--- config.mk ---
export PLATFORM = asap7
export DESIGN_NAME = useq_control_flat
export DESIGN_NICKNAME = d
export VERILOG_FILES = /design/src/rtl/useq_control_pkg.sv /design/src/rtl/useq_control_if.sv /design/src/rtl/useq_control_onehot_dec.sv /design/src/rtl/useq_control.sv /design/src/flat_wrapper.sv
export SDC_FILE = /design/constraint.sdc
export NUM_CORES = 1
export LEC_CHECK = 0
export ABC_AREA = 1
export BUFFER_PORTS_ARGS = -buffer_cell BUFx2_ASAP7_75t_R
export CAP_MARGIN = 20
export CORE_MARGIN = 1.2
export CORE_UTILIZATION = 35
export CORNER = TC
export CTS_CLUSTER_SIZE = 24
export DETAILED_ROUTE_END_ITERATION = 8
export GPL_TIMING_DRIVEN = 0
export PLACE_DENSITY = 0.72
export SYNTH_ARGS = -nofsm -noshare
export SYNTH_HDL_FRONTEND = slang
export SYNTH_HIERARCHICAL = 1
export SYNTH_MINIMUM_KEEP_SIZE = 0
export SYNTH_SLANG_ARGS = --single-unit
--- constraint.sdc ---
# times in ps, capacitances in fF
create_clock -name clk -period 212 [get_ports clk]
set_clock_uncertainty 5 [all_clocks]
set_input_delay 10.6 -clock clk [delete_from_list [all_inputs] [get_ports clk]]
set_output_delay 10.6 -clock clk [all_outputs]
set_load 10 [all_outputs]
--- src/rtl/useq_control_pkg.sv ---
// Shared constants for the microcode control unit: word field layout helpers and bus index names.
package useq_control_pkg;

   localparam int unsigned OP_W_DEF  = 8;
   localparam int unsigned TS_W_DEF  = 3;
   localparam int unsigned SEL_W_DEF = 3;
   localparam int unsigned ALU_W_DEF = 6;

   // Fixed low part of the word: spare bits, then the four jump strobes, then bus_in select.
   localparam int unsigned SPARE_W = 2;
   localparam int unsigned JMP_W   = 4;
   localparam int unsigned JMP_LSB = SPARE_W;
   localparam int unsigned BIN_LSB = JMP_LSB + JMP_W;

   localparam int unsigned DEV_IDX = 6;

   typedef enum logic [2:0] {
      SRC_PC  = 3'd0,
      SRC_IOH = 3'd1,
      SRC_IOL = 3'd2,
      SRC_RAM = 3'd3,
      SRC_X   = 3'd4,
      SRC_Y   = 3'd5,
      SRC_DEV = 3'd6
   } src_sel_e;

   typedef enum logic [2:0] {
      SNK_NONE = 3'd0,
      SNK_MAR  = 3'd1,
      SNK_IR   = 3'd2,
      SNK_RAM  = 3'd3,
      SNK_X    = 3'd4,
      SNK_Y    = 3'd5,
      SNK_DEV  = 3'd6
   } snk_sel_e;

   function automatic int unsigned ui_width(input int unsigned sel_w, input int unsigned alu_w);
      return 1 + alu_w + sel_w + JMP_W + SPARE_W;
   endfunction

   function automatic int unsigned ovl_lsb(input int unsigned sel_w);
      return BIN_LSB + sel_w;
   endfunction

endpackage

--- src/rtl/useq_control_if.sv ---
// IR/ROM/datapath-facing signal bundle of the microcode control unit.
interface useq_control_if
   import useq_control_pkg::*;
#(
   parameter int unsigned OP_W  = OP_W_DEF,
   parameter int unsigned TS_W  = TS_W_DEF,
   parameter int unsigned SEL_W = SEL_W_DEF,
   parameter int unsigned ALU_W = ALU_W_DEF
) ();
   localparam int unsigned UI_W  = ui_width(SEL_W, ALU_W);
   localparam int unsigned N_SEL = 1 << SEL_W;

   logic [OP_W-1:0]      opcode;
   logic [UI_W-1:0]      uinstr;
   logic                 dev_rdy;
   logic [OP_W+TS_W-1:0] uaddr;
   logic                 eo;
   logic [ALU_W-1:0]     alu_flags;
   logic [N_SEL-1:0]     bus_out_en;
   logic [N_SEL-1:0]     bus_in_en;
   logic                 rt;
   logic                 pp;
   logic [JMP_W-1:0]     jmp;
   logic                 stall;
   logic                 ucode_err;

   modport master (
      output opcode, uinstr, dev_rdy,
      input  uaddr, eo, alu_flags, bus_out_en, bus_in_en, rt, pp, jmp, stall, ucode_err
   );

   modport slave (
      input  opcode, uinstr, dev_rdy,
      output uaddr, eo, alu_flags, bus_out_en, bus_in_en, rt, pp, jmp, stall, ucode_err
   );

endinterface

--- src/rtl/useq_control_onehot_dec.sv ---
// Binary select to one-hot enable decoder.
module onehot_dec #(
   parameter int unsigned SEL_W = 3
) (
   input  logic [SEL_W-1:0]      sel,
   output logic [(1<<SEL_W)-1:0] en
);

   always_comb begin
      en      = '0;
      en[sel] = 1'b1;
   end

endmodule

--- src/rtl/useq_control.sv ---
// Microcode control unit: T-state counter, ROM addressing, micro-instruction register and decode.
// Optional device wait-state support is enabled with `define USEQ_DEV_WAIT_EN.
module useq_control
   import useq_control_pkg::*;
#(
   parameter int unsigned OP_W  = OP_W_DEF,
   parameter int unsigned TS_W  = TS_W_DEF,
   parameter int unsigned SEL_W = SEL_W_DEF,
   parameter int unsigned ALU_W = ALU_W_DEF
) (
   input logic           clk,
   input logic           reset,
   useq_control_if.slave bus
);

   localparam int unsigned UI_W    = ui_width(SEL_W, ALU_W);
   localparam int unsigned N_SEL   = 1 << SEL_W;
   localparam int unsigned OVL_LSB = ovl_lsb(SEL_W);
   localparam int unsigned EO_BIT  = OVL_LSB + ALU_W;
   localparam int unsigned OUT_LSB = EO_BIT - SEL_W;
   localparam int unsigned RT_BIT  = OUT_LSB - 1;
   localparam int unsigned PP_BIT  = OUT_LSB - 2;
   localparam int unsigned TS_MAX  = (1 << TS_W) - 1;

   logic [UI_W-1:0] r_ureg;
   logic            r_valid;
   logic [TS_W-1:0] r_tstate;
   logic            r_ucode_err;

   logic             w_ovl_ok;
   logic             w_in_rt;
   logic             w_wrap;
   logic             w_stall;
   logic [N_SEL-1:0] w_out_dec;
   logic [N_SEL-1:0] w_in_dec;
   logic [N_SEL-1:0] w_out_en;
   logic [N_SEL-1:0] w_in_en_raw;
   logic             w_unused;

   onehot_dec #(.SEL_W(SEL_W)) u_out_dec (
      .sel (r_ureg[OUT_LSB +: SEL_W]),
      .en  (w_out_dec)
   );

   onehot_dec #(.SEL_W(SEL_W)) u_in_dec (
      .sel (r_ureg[BIN_LSB +: SEL_W]),
      .en  (w_in_dec)
   );

   // Overlay fields (source select, RT, P+) only mean something when the ALU is not driving.
   assign w_ovl_ok    = r_valid & ~r_ureg[EO_BIT];
   assign w_out_en    = w_ovl_ok ? w_out_dec : '0;
   assign w_in_en_raw = r_valid ? {w_in_dec[N_SEL-1:1], 1'b0} : '0;

   // RT is looked at in the word arriving from ROM so the next address is already {opcode,0}.
   assign w_in_rt = ~bus.uinstr[EO_BIT] & bus.uinstr[RT_BIT];
   assign w_wrap  = (r_tstate == TS_W'(TS_MAX)) & ~w_in_rt;

`ifdef USEQ_DEV_WAIT_EN
   assign w_stall  = (w_out_en[DEV_IDX] | w_in_en_raw[DEV_IDX]) & ~bus.dev_rdy;
   assign w_unused = ^{r_ureg[SPARE_W-1:0], w_in_dec[0]};
`else
   assign w_stall  = 1'b0;
   assign w_unused = ^{r_ureg[SPARE_W-1:0], w_in_dec[0], bus.dev_rdy};
`endif

   always_ff @(posedge clk) begin
      if (reset) begin
         r_ureg      <= '0;
         r_valid     <= 1'b0;
         r_tstate    <= '0;
         r_ucode_err <= 1'b0;
      end else if (!w_stall) begin
         r_ureg   <= bus.uinstr;
         r_valid  <= 1'b1;
         r_tstate <= w_in_rt ? '0 : r_tstate + TS_W'(1);
         if (w_wrap) begin
            r_ucode_err <= 1'b1;
         end
      end
   end

   // While waiting on the device the source stays on the bus but no sink/side effect fires.
   assign bus.uaddr      = {bus.opcode, r_tstate};
   assign bus.eo         = r_valid & r_ureg[EO_BIT];
   assign bus.alu_flags  = r_valid ? r_ureg[OVL_LSB +: ALU_W] : '0;
   assign bus.bus_out_en = w_out_en;
   assign bus.bus_in_en  = w_stall ? '0 : w_in_en_raw;
   assign bus.rt         = w_ovl_ok & r_ureg[RT_BIT];
   assign bus.pp         = w_ovl_ok & r_ureg[PP_BIT] & ~w_stall;
   assign bus.jmp        = (r_valid & ~w_stall) ? r_ureg[JMP_LSB +: JMP_W] : '0;
   assign bus.stall      = w_stall;
   assign bus.ucode_err  = r_ucode_err;

endmodule

--- src/flat_wrapper.sv ---
// flat-port wrapper written by rule: the top's interface ports become plain ports
module useq_control_flat import useq_control_pkg::*;
#(
   parameter int unsigned OP_W  = OP_W_DEF,
   parameter int unsigned TS_W  = TS_W_DEF,
   parameter int unsigned SEL_W = SEL_W_DEF,
   parameter int unsigned ALU_W = ALU_W_DEF
)
  (clk, reset, bus_opcode, bus_uinstr, bus_dev_rdy, bus_uaddr, bus_eo, bus_alu_flags, bus_bus_out_en, bus_bus_in_en, bus_rt, bus_pp, bus_jmp, bus_stall, bus_ucode_err);
  useq_control_if #(.OP_W(OP_W), .TS_W(TS_W), .SEL_W(SEL_W), .ALU_W(ALU_W)) bus_i ();
  input logic clk;
  input logic reset;
  input wire logic [$bits(bus_i.opcode)-1:0] bus_opcode;
  input wire logic [$bits(bus_i.uinstr)-1:0] bus_uinstr;
  input wire logic [$bits(bus_i.dev_rdy)-1:0] bus_dev_rdy;
  output wire logic [$bits(bus_i.uaddr)-1:0] bus_uaddr;
  output wire logic [$bits(bus_i.eo)-1:0] bus_eo;
  output wire logic [$bits(bus_i.alu_flags)-1:0] bus_alu_flags;
  output wire logic [$bits(bus_i.bus_out_en)-1:0] bus_bus_out_en;
  output wire logic [$bits(bus_i.bus_in_en)-1:0] bus_bus_in_en;
  output wire logic [$bits(bus_i.rt)-1:0] bus_rt;
  output wire logic [$bits(bus_i.pp)-1:0] bus_pp;
  output wire logic [$bits(bus_i.jmp)-1:0] bus_jmp;
  output wire logic [$bits(bus_i.stall)-1:0] bus_stall;
  output wire logic [$bits(bus_i.ucode_err)-1:0] bus_ucode_err;
  assign bus_i.opcode = bus_opcode;
  assign bus_i.uinstr = bus_uinstr;
  assign bus_i.dev_rdy = bus_dev_rdy;
  assign bus_uaddr = bus_i.uaddr;
  assign bus_eo = bus_i.eo;
  assign bus_alu_flags = bus_i.alu_flags;
  assign bus_bus_out_en = bus_i.bus_out_en;
  assign bus_bus_in_en = bus_i.bus_in_en;
  assign bus_rt = bus_i.rt;
  assign bus_pp = bus_i.pp;
  assign bus_jmp = bus_i.jmp;
  assign bus_stall = bus_i.stall;
  assign bus_ucode_err = bus_i.ucode_err;
  useq_control #(.OP_W(OP_W), .TS_W(TS_W), .SEL_W(SEL_W), .ALU_W(ALU_W)) u_core (.clk(clk), .reset(reset), .bus(bus_i));
endmodule
* Word level (Yosys, flattened, before mapping)
Cells that the tools add are included.
** Word-level totals
- Memories kept :: 0
- Bits in read-only memories :: 0
- Bits in registers :: 21
- Output and inout bits :: 42
- Logic and storage cells :: 31
- Memory bits (writable) :: 0
- Bits of input ports :: 27
- Bits in latches :: 0
** Operators by class
- Reductions and logical operators :: 3
- Bitwise logic cells :: 9
- Muxes and demuxes :: 9
- Add/sub/neg operators :: 1
- Shift operators :: 0
- Eq/ne operators :: 1
- Magnitude comparators :: 4
- Multipliers :: 0
- Div/mod/pow operators :: 0
** Operator list (count)
- two-way mux 8 bit :: 2
- less-than comparator 3 x 4 -> 1 bit, second input constant :: 2
- AND 1 bit :: 6
- demux 1 bit (select 3 bit) :: 2
- >= comparator 3 x 1 -> 1 bit, second input constant :: 2
- two-way mux 6 bit :: 1
- two-way mux 4 bit :: 1
- adder 3 x 1 -> 3 bit, second input constant :: 1
- == test 3 bit, second input constant :: 1
- two-way mux 1 bit :: 3
- inverter 1 bit :: 3
- logical AND 1 bit :: 2
- OR reduction 2 bit :: 1

* Logic depth before layout (Yosys ltp)
Gate-level depths: netlist (run 1).
- Depth in word-level cells :: 5
- Depth in mapped cells :: 5
- Mapped depth without buffers :: 4

* Modules after synthesis
The synthesis (run 1) kept the hierarchy.
** Modules (own cells, without submodules)
- useq_control :: cells an instance 100, sequential area each 5.540 um^2, area each 12.860 um^2, times used 1
- onehot_dec :: cells an instance 15, sequential area each 0.000 um^2, area each 1.910 um^2, times used 2

* Least setup slack after synthesis (run 1)
No wires, ideal clock.
- Kind :: register to output
- Start :: register u_core.r_valid
- End :: output port bus_pp
- Setup slack :: 12.9 ps
- Data arrival time :: 183.5 ps
- Path buffers :: 0
- Stages on the path, launching flop included :: 3
- Path through :: DFFHQNx1 -> NOR2x1 -> AND2x2
** Between the ends
- Cells in the longest elaborated chain, start to end :: 2
** Ends and longest elaborated chain
- start: declaration :: line useq_control.sv:26 : logic r_valid;
- start signal: assignment :: line useq_control.sv:70 : r_valid <= 1'b0;
- start signal: assignment :: line useq_control.sv:75 : r_valid <= 1'b1;
- AND 1 bit :: line useq_control.sv:51 : assign w_ovl_ok = r_valid & ~r_ureg[EO_BIT];
- AND 1 bit :: line useq_control.sv:90 : assign bus.pp = w_ovl_ok & r_ureg[PP_BIT] & ~w_stall;
- end: declaration :: line flat_wrapper.sv:22 : output wire logic [$bits(bus_i.pp)-1:0] bus_pp;
No other way between the ends.

* Worst setup path after layout (run 1)
- Start :: register u_core.r_ureg[13]
- End :: output port bus_bus_out_en[6]
** Between the ends
- Cells in the longest elaborated chain, start to end :: 5
- Elaborated cells between the ends (all ways) :: 6
- Classes of those cells :: order compare (2); mux (3); reduce/logical (1)
** Ends and longest elaborated chain
- start: declaration :: line useq_control.sv:25 : logic [UI_W-1:0] r_ureg;
- start signal: assignment :: line useq_control.sv:74 : r_ureg <= bus.uinstr;
- less-than comparator 3 x 4 -> 1 bit (not written as such) or >= comparator 3 x 1 -> 1 bit (tied branches) :: line useq_control_onehot_dec.sv:11 : en[sel] = 1'b1;
- logical AND 1 bit (not written as such) :: line useq_control_onehot_dec.sv:11
- two-way mux 1 bit (not written as such) :: line useq_control_onehot_dec.sv:11
- demux 1 bit (select 3 bit) (*) :: line useq_control_onehot_dec.sv:11
- net u_core.w_out_dec[6] :: line useq_control.sv:34 : logic [N_SEL-1:0] w_out_dec;
- two-way mux 8 bit (*) :: line useq_control.sv:52 : assign w_out_en = w_ovl_ok ? w_out_dec : '0;
- end: declaration :: line flat_wrapper.sv:19 : output wire logic [$bits(bus_i.bus_out_en)-1:0] bus_bus_out_en;
Mark *: on every way through the listed nets, which the timed path passes. The rest lies on a longest branch.

==> flow_summary.toml, run 1 <==
[floorplan]
die_area_um2 = 85.9
rows = 24
ios = 69
core_area_um2 = 44.1
start_util = 0.375
die_y_um = 9.27
dieWidth_um = 9.27

[route]
wl_m2_um = 127
wl_m3_um = 146
post-route-drc-count = 0
drtIter0Drc = 8
drt_wl_total_um = 331
antenna_left = 0
via_count = 1245
detail_route.wl_per_cell_um = 1.19
dr.pass1.iters = 2
viasPerCell = 4.48
highest_layer = "M5"
wl_m4_um = 35

[critical_path]
crit_path_end_kind = "output port"
r2r-end = "u_core/r_tstate[1]$_SDFF_PP0_"
cp.required_ps = 196
crit_family = "flip-flops"
critPathMaxFanout = 6
r2r-start = "u_core/r_tstate[0]$_SDFF_PP0_"
worst_ep_arrival_time_ps = 220
path_buf_inv = 3
cp-start-kind = "flip-flop"
crit_slowest_cell = "DFFHQNx1"
critPathLaunch = "u_core/r_ureg[13]$_SDFF_PP0_"
critical_path_class = "flip-flop to output port"
cp_cell_sequence = "INVx1 > BUFx6f > NAND2x2 > NOR2x1 > AND3x4 > BUFx12f"
crit_path_max_incr_delay_ps = 60
worst-r2r-cell-count = 2
reg2reg_setup_slack_ps = 72

[pwr]
ir_drop_uv = 2270
p_seq_frac = 0.408
p_per_area_mw_per_mm2 = 9630
p_int_mw = 0.180
total_power_mw = 0.279
p_sw_mw = 0.0990
p_clk_frac = 0.181
combPwrFrac = 0.411
netSwitchingFraction = 0.355
leakage_nw = 33.5

[flow_run]
maxCapViolCount = 0

[final_layout]
multi_input_area_um2 = 8.22
filler_cell_count = 209
regArea_um2 = 5.54
area_growth_pct = 75.4
post-route-util = 0.657
drive_above_1_share = 0.722
instances_no_fill = 278
antenna_cells = 0
nets = 258

[global_route]
grt_pass1_wl_um = 562
grt_start_max_net_pins = 11
track_usage = 0.0495
grt_pass1_vias = 1293
grt-ovfl-total = 0

[sta]
report.final.setup_viol = 27
slew_violations = 0
min_period_ps = 236
fin_ws_ps = -24.1
max-slew-margin-rel = 0.839
final_hold_viol_count = 0
layout_worst_path_cycle_share = 1.11
hold_slack_ps = 6.08
worst_pin_slew_ps = 51.5
fmax_mhz = 4240
tns_ps = -361
rsz0062_at_grt = "true"

[cts]
h-tree-depth = 1
cts.clk_slew.worst_paths_ps = 31
cts_tree = "done"
clock_latency_ps = 44
cts_root_buf = "BUFx2"
clockBufferDepth = 2
cts_made_buffers = 3
numClockSinks = 19

[synthesis]
avgSynthCellArea_um2 = 0.128
netlist_instances = 129
syn_area_um2 = 16.5
ys_warn_count = 35

[status]
violations = "negative setup slack"
status = "finished, violations left"

[place]
dp_hpwl_um = 248
dp_cells = 233
gp_congestion = 0.497
portBuffers = 55

[hold_path]
min_path_cells = 5
min_to = "u_core/bus.ucode_err$_SDFFE_PP0P_"
min_path_type = "input port to flip-flop"
min_from = "reset"
[final cells by class]
cell class | count | area share
Buffer | 20 | 0.0755
Inverter | 19 | 0.0382
Clock buffer | 4 | 0.0101
Multi-Input combinational cell | 70 | 0.284
Timing Repair Buffer | 96 | 0.350
Sequential cell | 19 | 0.191
Tie cell | 2 | 0.00302
Tap cell | 48 | 0.0483
[layer usage]
metal  track usage  vias up
M7               0        -
M6               0        0
M5          0.0253        0
M4          0.0235       25
M3          0.0911       68
M2           0.103      583
M1               -      569
[state kept, by name (all words and copies together), names as in the netlist]
name                  cells
u_core/r_ureg            14
u_core/r_tstate           3
u_core/bus.ucode_err      1
u_core/r_valid            1
[how the worst max path moves through the flow]
| stage | to | slack [ps] | cells past startpoint |
|---|---|---|---|
| finish | bus_bus_out_en[6] | -24 | 6 |
| global route | bus_bus_out_en[7] | -33 | 6 |
| CTS | bus_bus_out_en[6] | -22 | 6 |
| detailed placement | bus_bus_out_en[6] | 14 | 6 |
| global placement | bus_bus_out_en[5] | 14 | 6 |
| floorplan | bus_pp | 13 | 2 |
[power groups by stage]
stage / clock (mW) / sequential [mW] / combinational (mW)
after floorplan: 0 / 0.117 / 0.0708
after global placement: 0 / 0.117 / 0.0866
after detailed placement: 0 / 0.118 / 0.0869
after CTS: 0.0517 / 0.114 / 0.110
after global routing: 0.0542 / 0.114 / 0.119
final: 0.0505 / 0.114 / 0.115
[repair_timing]
| action | CTS | global route |
|---|---|---|
| hold buffers | 30 | 0 |
| setup endpoints to repair | 27 | 28 |
| hold endpoints to repair | 19 | 0 |
| pin swaps | 7 | 5 |
| gates resized for setup | 101 | 7 |
| setup buffers | 6 | 5 |
| cloned | 1 | 0 |
[through the flow]
stage          instance area (um^2)  setup slack (ps)
2_1_floorplan                  16.6              12.9
3_3_place_gp                   22.0              13.6
3_5_place_dp                   22.0              13.5
4_1_cts                        28.1             -21.6
5_1_grt                        29.0             -33.1
6_report                       29.0             -24.1
[worst register-to-register path, stage delays in order, from the launching register on]
cell and delay [ps]:
DFFHQNx1 73, XNOR2x2 44, NOR2x1 10
[placed cells by master (no fill, tap or decap), types with 4 or more instances in the layout]
master and n:
AND2x2 20, AND3x1 5, BUFx12f 6, BUFx2 71, BUFx3 8, BUFx6f 33, DFFHQNx1 19, INVx1 10
INVx3 4, NOR2x1 10, NOR2x2 9, NOR3x1 11
No activity file was read; power rests on OpenSTA's default activity.
==> inputs of run 2 (changes only) <==
--- a/config.mk
+++ b/config.mk
@@ -14,9 +14,7 @@
 export CTS_CLUSTER_SIZE = 24
 export DETAILED_ROUTE_END_ITERATION = 8
 export GPL_TIMING_DRIVEN = 0
-export PLACE_DENSITY = 0.72
+export PLACE_DENSITY = 0.75
 export SYNTH_ARGS = -nofsm -noshare
 export SYNTH_HDL_FRONTEND = slang
-export SYNTH_HIERARCHICAL = 1
-export SYNTH_MINIMUM_KEEP_SIZE = 0
 export SYNTH_SLANG_ARGS = --single-unit
==> run 2 against run 1 <==
  * The run still ends with negative setup slack unresolved
  * Power shrank 6.4%
  * First-iteration DRC count stayed put
  * Largest power group is now sequential cells
  * Sequential power barely moved
  * Worst setup slack got worse by 3.0 ps
  * Highest routed layer unchanged
  * Utilization is 2.0 points higher
  * Wire length shrank 3.6%
  * Combinational power fell by 18%
==> flow_summary.toml, run 2 <==
[sta]
rsz0062_at_grt = "true"
slew_violations = 0
report.final.setup_viol = 26
layout_worst_path_cycle_share = 1.13
fin_ws_ps = -27.0
min_period_ps = 239
max-slew-margin-rel = 0.811
worst_pin_slew_ps = 60.5
fmax_mhz = 4180
final_hold_viol_count = 0

[synthesis]
synth_top_cell_by_area = "DFFHQNx1"
yosys-top-cells-area = "DFFHQNx1, NOR2x1, AND2x2"
synth_top_cell_area_share = 0.422
syn_area_um2 = 13.1
avgSynthCellArea_um2 = 0.127
ys_seq_area_frac = 0.422
synthTopCellsByCount = "NOR2x1, DFFHQNx1, AND2x2, BUFx2, INVx1"
ys_async_sr_fraction = 0
synth_cell_type_count = 19
synth_most_common_cell = "NOR2x1"
ys_seq_elements = 19
synth_top_flop_cell = "DFFHQNx1"
ys_warn_count = 1
netlist_instances = 103

[pwr]
p_per_area_mw_per_mm2 = 10700
leakage_nw = 26.3
ir_drop_uv = 3290
total_power_mw = 0.261

[global_route]
grt_pass1_vias = 1171
grt_start_max_net_pins = 11
grt_pass1_wl_um = 483
track_usage = 0.0525
grt-ovfl-total = 0

[flow_run]
maxCapViolCount = 0

[cts]
cts_root_buf = "BUFx2"
cts_tree = "done"
cts_made_buffers = 3
cts.clk_slew.worst_paths_ps = 32
clock_latency_ps = 44
h-tree-depth = 1
numClockSinks = 19
clockBufferDepth = 2

[route]
detail_route.wl_per_cell_um = 1.31
drt_wl_total_um = 319
highest_layer = "M5"
viasPerCell = 4.59
wl_m4_um = 49
antenna_left = 0
drtIter0Drc = 8
post-route-drc-count = 0
via_count = 1121
wl_m3_um = 151
wl_m2_um = 97
dr.pass1.iters = 2

[place]
gp_congestion = 0.578
portBuffers = 55
place_worst_setup_slack_ps = 2.98
dp_hpwl_um = 239

[hold_path]
min_to = "u_core.r_ureg[15]$_SDFF_PP0_"
min_from = "reset"
min_path_cells = 4
min_path_type = "input port to flip-flop"

[floorplan]
start_util = 0.365
ios = 69
rows = 22
dieWidth_um = 8.52
die_y_um = 8.52
core_area_um2 = 35.9
die_area_um2 = 72.6

[critical_path]
cp.required_ps = 196
reg2reg_setup_slack_ps = 70
worst_ep_arrival_time_ps = 223
critical_path_class = "flip-flop to output port"
r2r-start = "u_core.r_tstate[1]$_SDFF_PP0_"
critPathMaxFanout = 4
cp-start-kind = "flip-flop"
crit_path_end_kind = "output port"
r2r-end = "u_core.r_tstate[2]$_SDFF_PP0_"
worst-r2r-cell-count = 3

[final_layout]
mostFrequentLayoutCell = "BUFx2"
antenna_cells = 0
mostFrequentLayoutCells = "BUFx2, BUFx6f, DFFHQNx1"
area_growth_pct = 85.3
nets = 228
top_regs = "u_core.r_ureg (14), u_core.r_tstate (3)"
drive_above_1_share = 0.725
top_register = "u_core.r_ureg"
filler_cell_count = 183
largest_register_ffs = 14

[status]
violations = "negative setup slack"
status = "finished, violations left"
-- run 2: changes by cell type in the layout (fill, tap and decap cells not counted), moves of 3 or more --
cell	previous run	this run
BUFx6f	33	21
NOR3x1	11	0
AND2x2	20	15
AND3x1	5	0
INVx3	4	0
NAND2x1	3	7
NOR2x1	10	14
AND3x2	0	3
AND4x1	0	3
BUFx3	8	11
-- run 2: per-layer routing --
layer,up-vias,GRT usage
M1,490,-
M2,533,0.0851
M3,72,0.109
M4,26,0.0358
M5,0,0.0270
M6,0,0
M7,-,0
-- run 2: per-stage QoR --
stage | cell area (um^2) | hold WS (ps) | utilization | TNS, ps | cells
after floorplan | 13.2 | 3.01 | - | -6.06 | 104
after global placement | 18.5 | 24.0 | 0.514 | 0 | 203
after detailed placement | 18.5 | 24.3 | 0.514 | 0 | 203
after CTS | 23.1 | 5.00 | 0.644 | -451 | 240
after global routing | 24.3 | 5.04 | 0.677 | -689 | 244
final | 24.3 | 5.23 | 0.677 | -433 | 244
-- run 2: worst max-delay path by stage --
stage	startpoint	endpoint	slack, ps	cells past startpoint
6_report	u_core.r_valid$_DFF_P_	bus_bus_out_en[3]	-27	5
5_1_grt	u_core.r_valid$_DFF_P_	bus_bus_out_en[3]	-36	5
4_1_cts	u_core.r_valid$_DFF_P_	bus_bus_out_en[1]	-26	5
3_5_place_dp	u_core.r_valid$_DFF_P_	bus_bus_in_en[5]	3	4
3_3_place_gp	u_core.r_valid$_DFF_P_	bus_bus_in_en[5]	4	4
2_1_floorplan	u_core.r_valid$_DFF_P_	bus_bus_out_en[1]	-2	3
-- run 2: repair_timing --
item | in CTS | in global routing
pin swaps | 0 | 1
endpoints found under the hold margin | 19 | 0
gates resized for setup | 69 | 19
hold buffers | 30 | 0
setup buffers | 3 | 4
endpoints found under the setup margin | 28 | 28
-- run 2: layout make-up --
cell class / instances / area [um^2] / area share
flip-flops and latches: 19 / 5.57 / 0.229
plain buffers: 12 / 1.08 / 0.0444
repair buffers: 92 / 9.00 / 0.370
clock buffers: 4 / 0.292 / 0.0120
well taps: 44 / 1.28 / 0.0528
tie cells: 2 / 0.0875 / 0.00360
multi-input cells: 60 / 6.49 / 0.267
inverters: 11 / 0.525 / 0.0216
-- run 2: cell families after synthesis --
kind of cell / Yosys count / synth area share
and+or+nand+nor: 55 / 0.406
buffers and inverters: 23 / 0.121
DFF: 19 / 0.422
AOI/OAI and AO/OA: 4 / 0.0356
xor gates and xnor gates: 1 / 0.0122
other: 1 / 0.00333
-- run 2: worst max-delay path, stage by stage, from the launching register on --
cell      delay [ps]
DFFHQNx2          77
BUFx6f            27
NOR2x2            13
NAND2x2           17
NOR2x1            17
BUFx6f            25
-- run 2: report_power, final --
group / internal [mW] / total (mW) / leakage, nW / switching [mW]
logic: 0.0405 / 0.0948 / 21.6 / 0.0543
registers: 0.109 / 0.116 / 4.41 / 0.00707
clock network: 0.0193 / 0.0499 / 0.273 / 0.0306
total: 0.169 / 0.261 / 26.3 / 0.0919
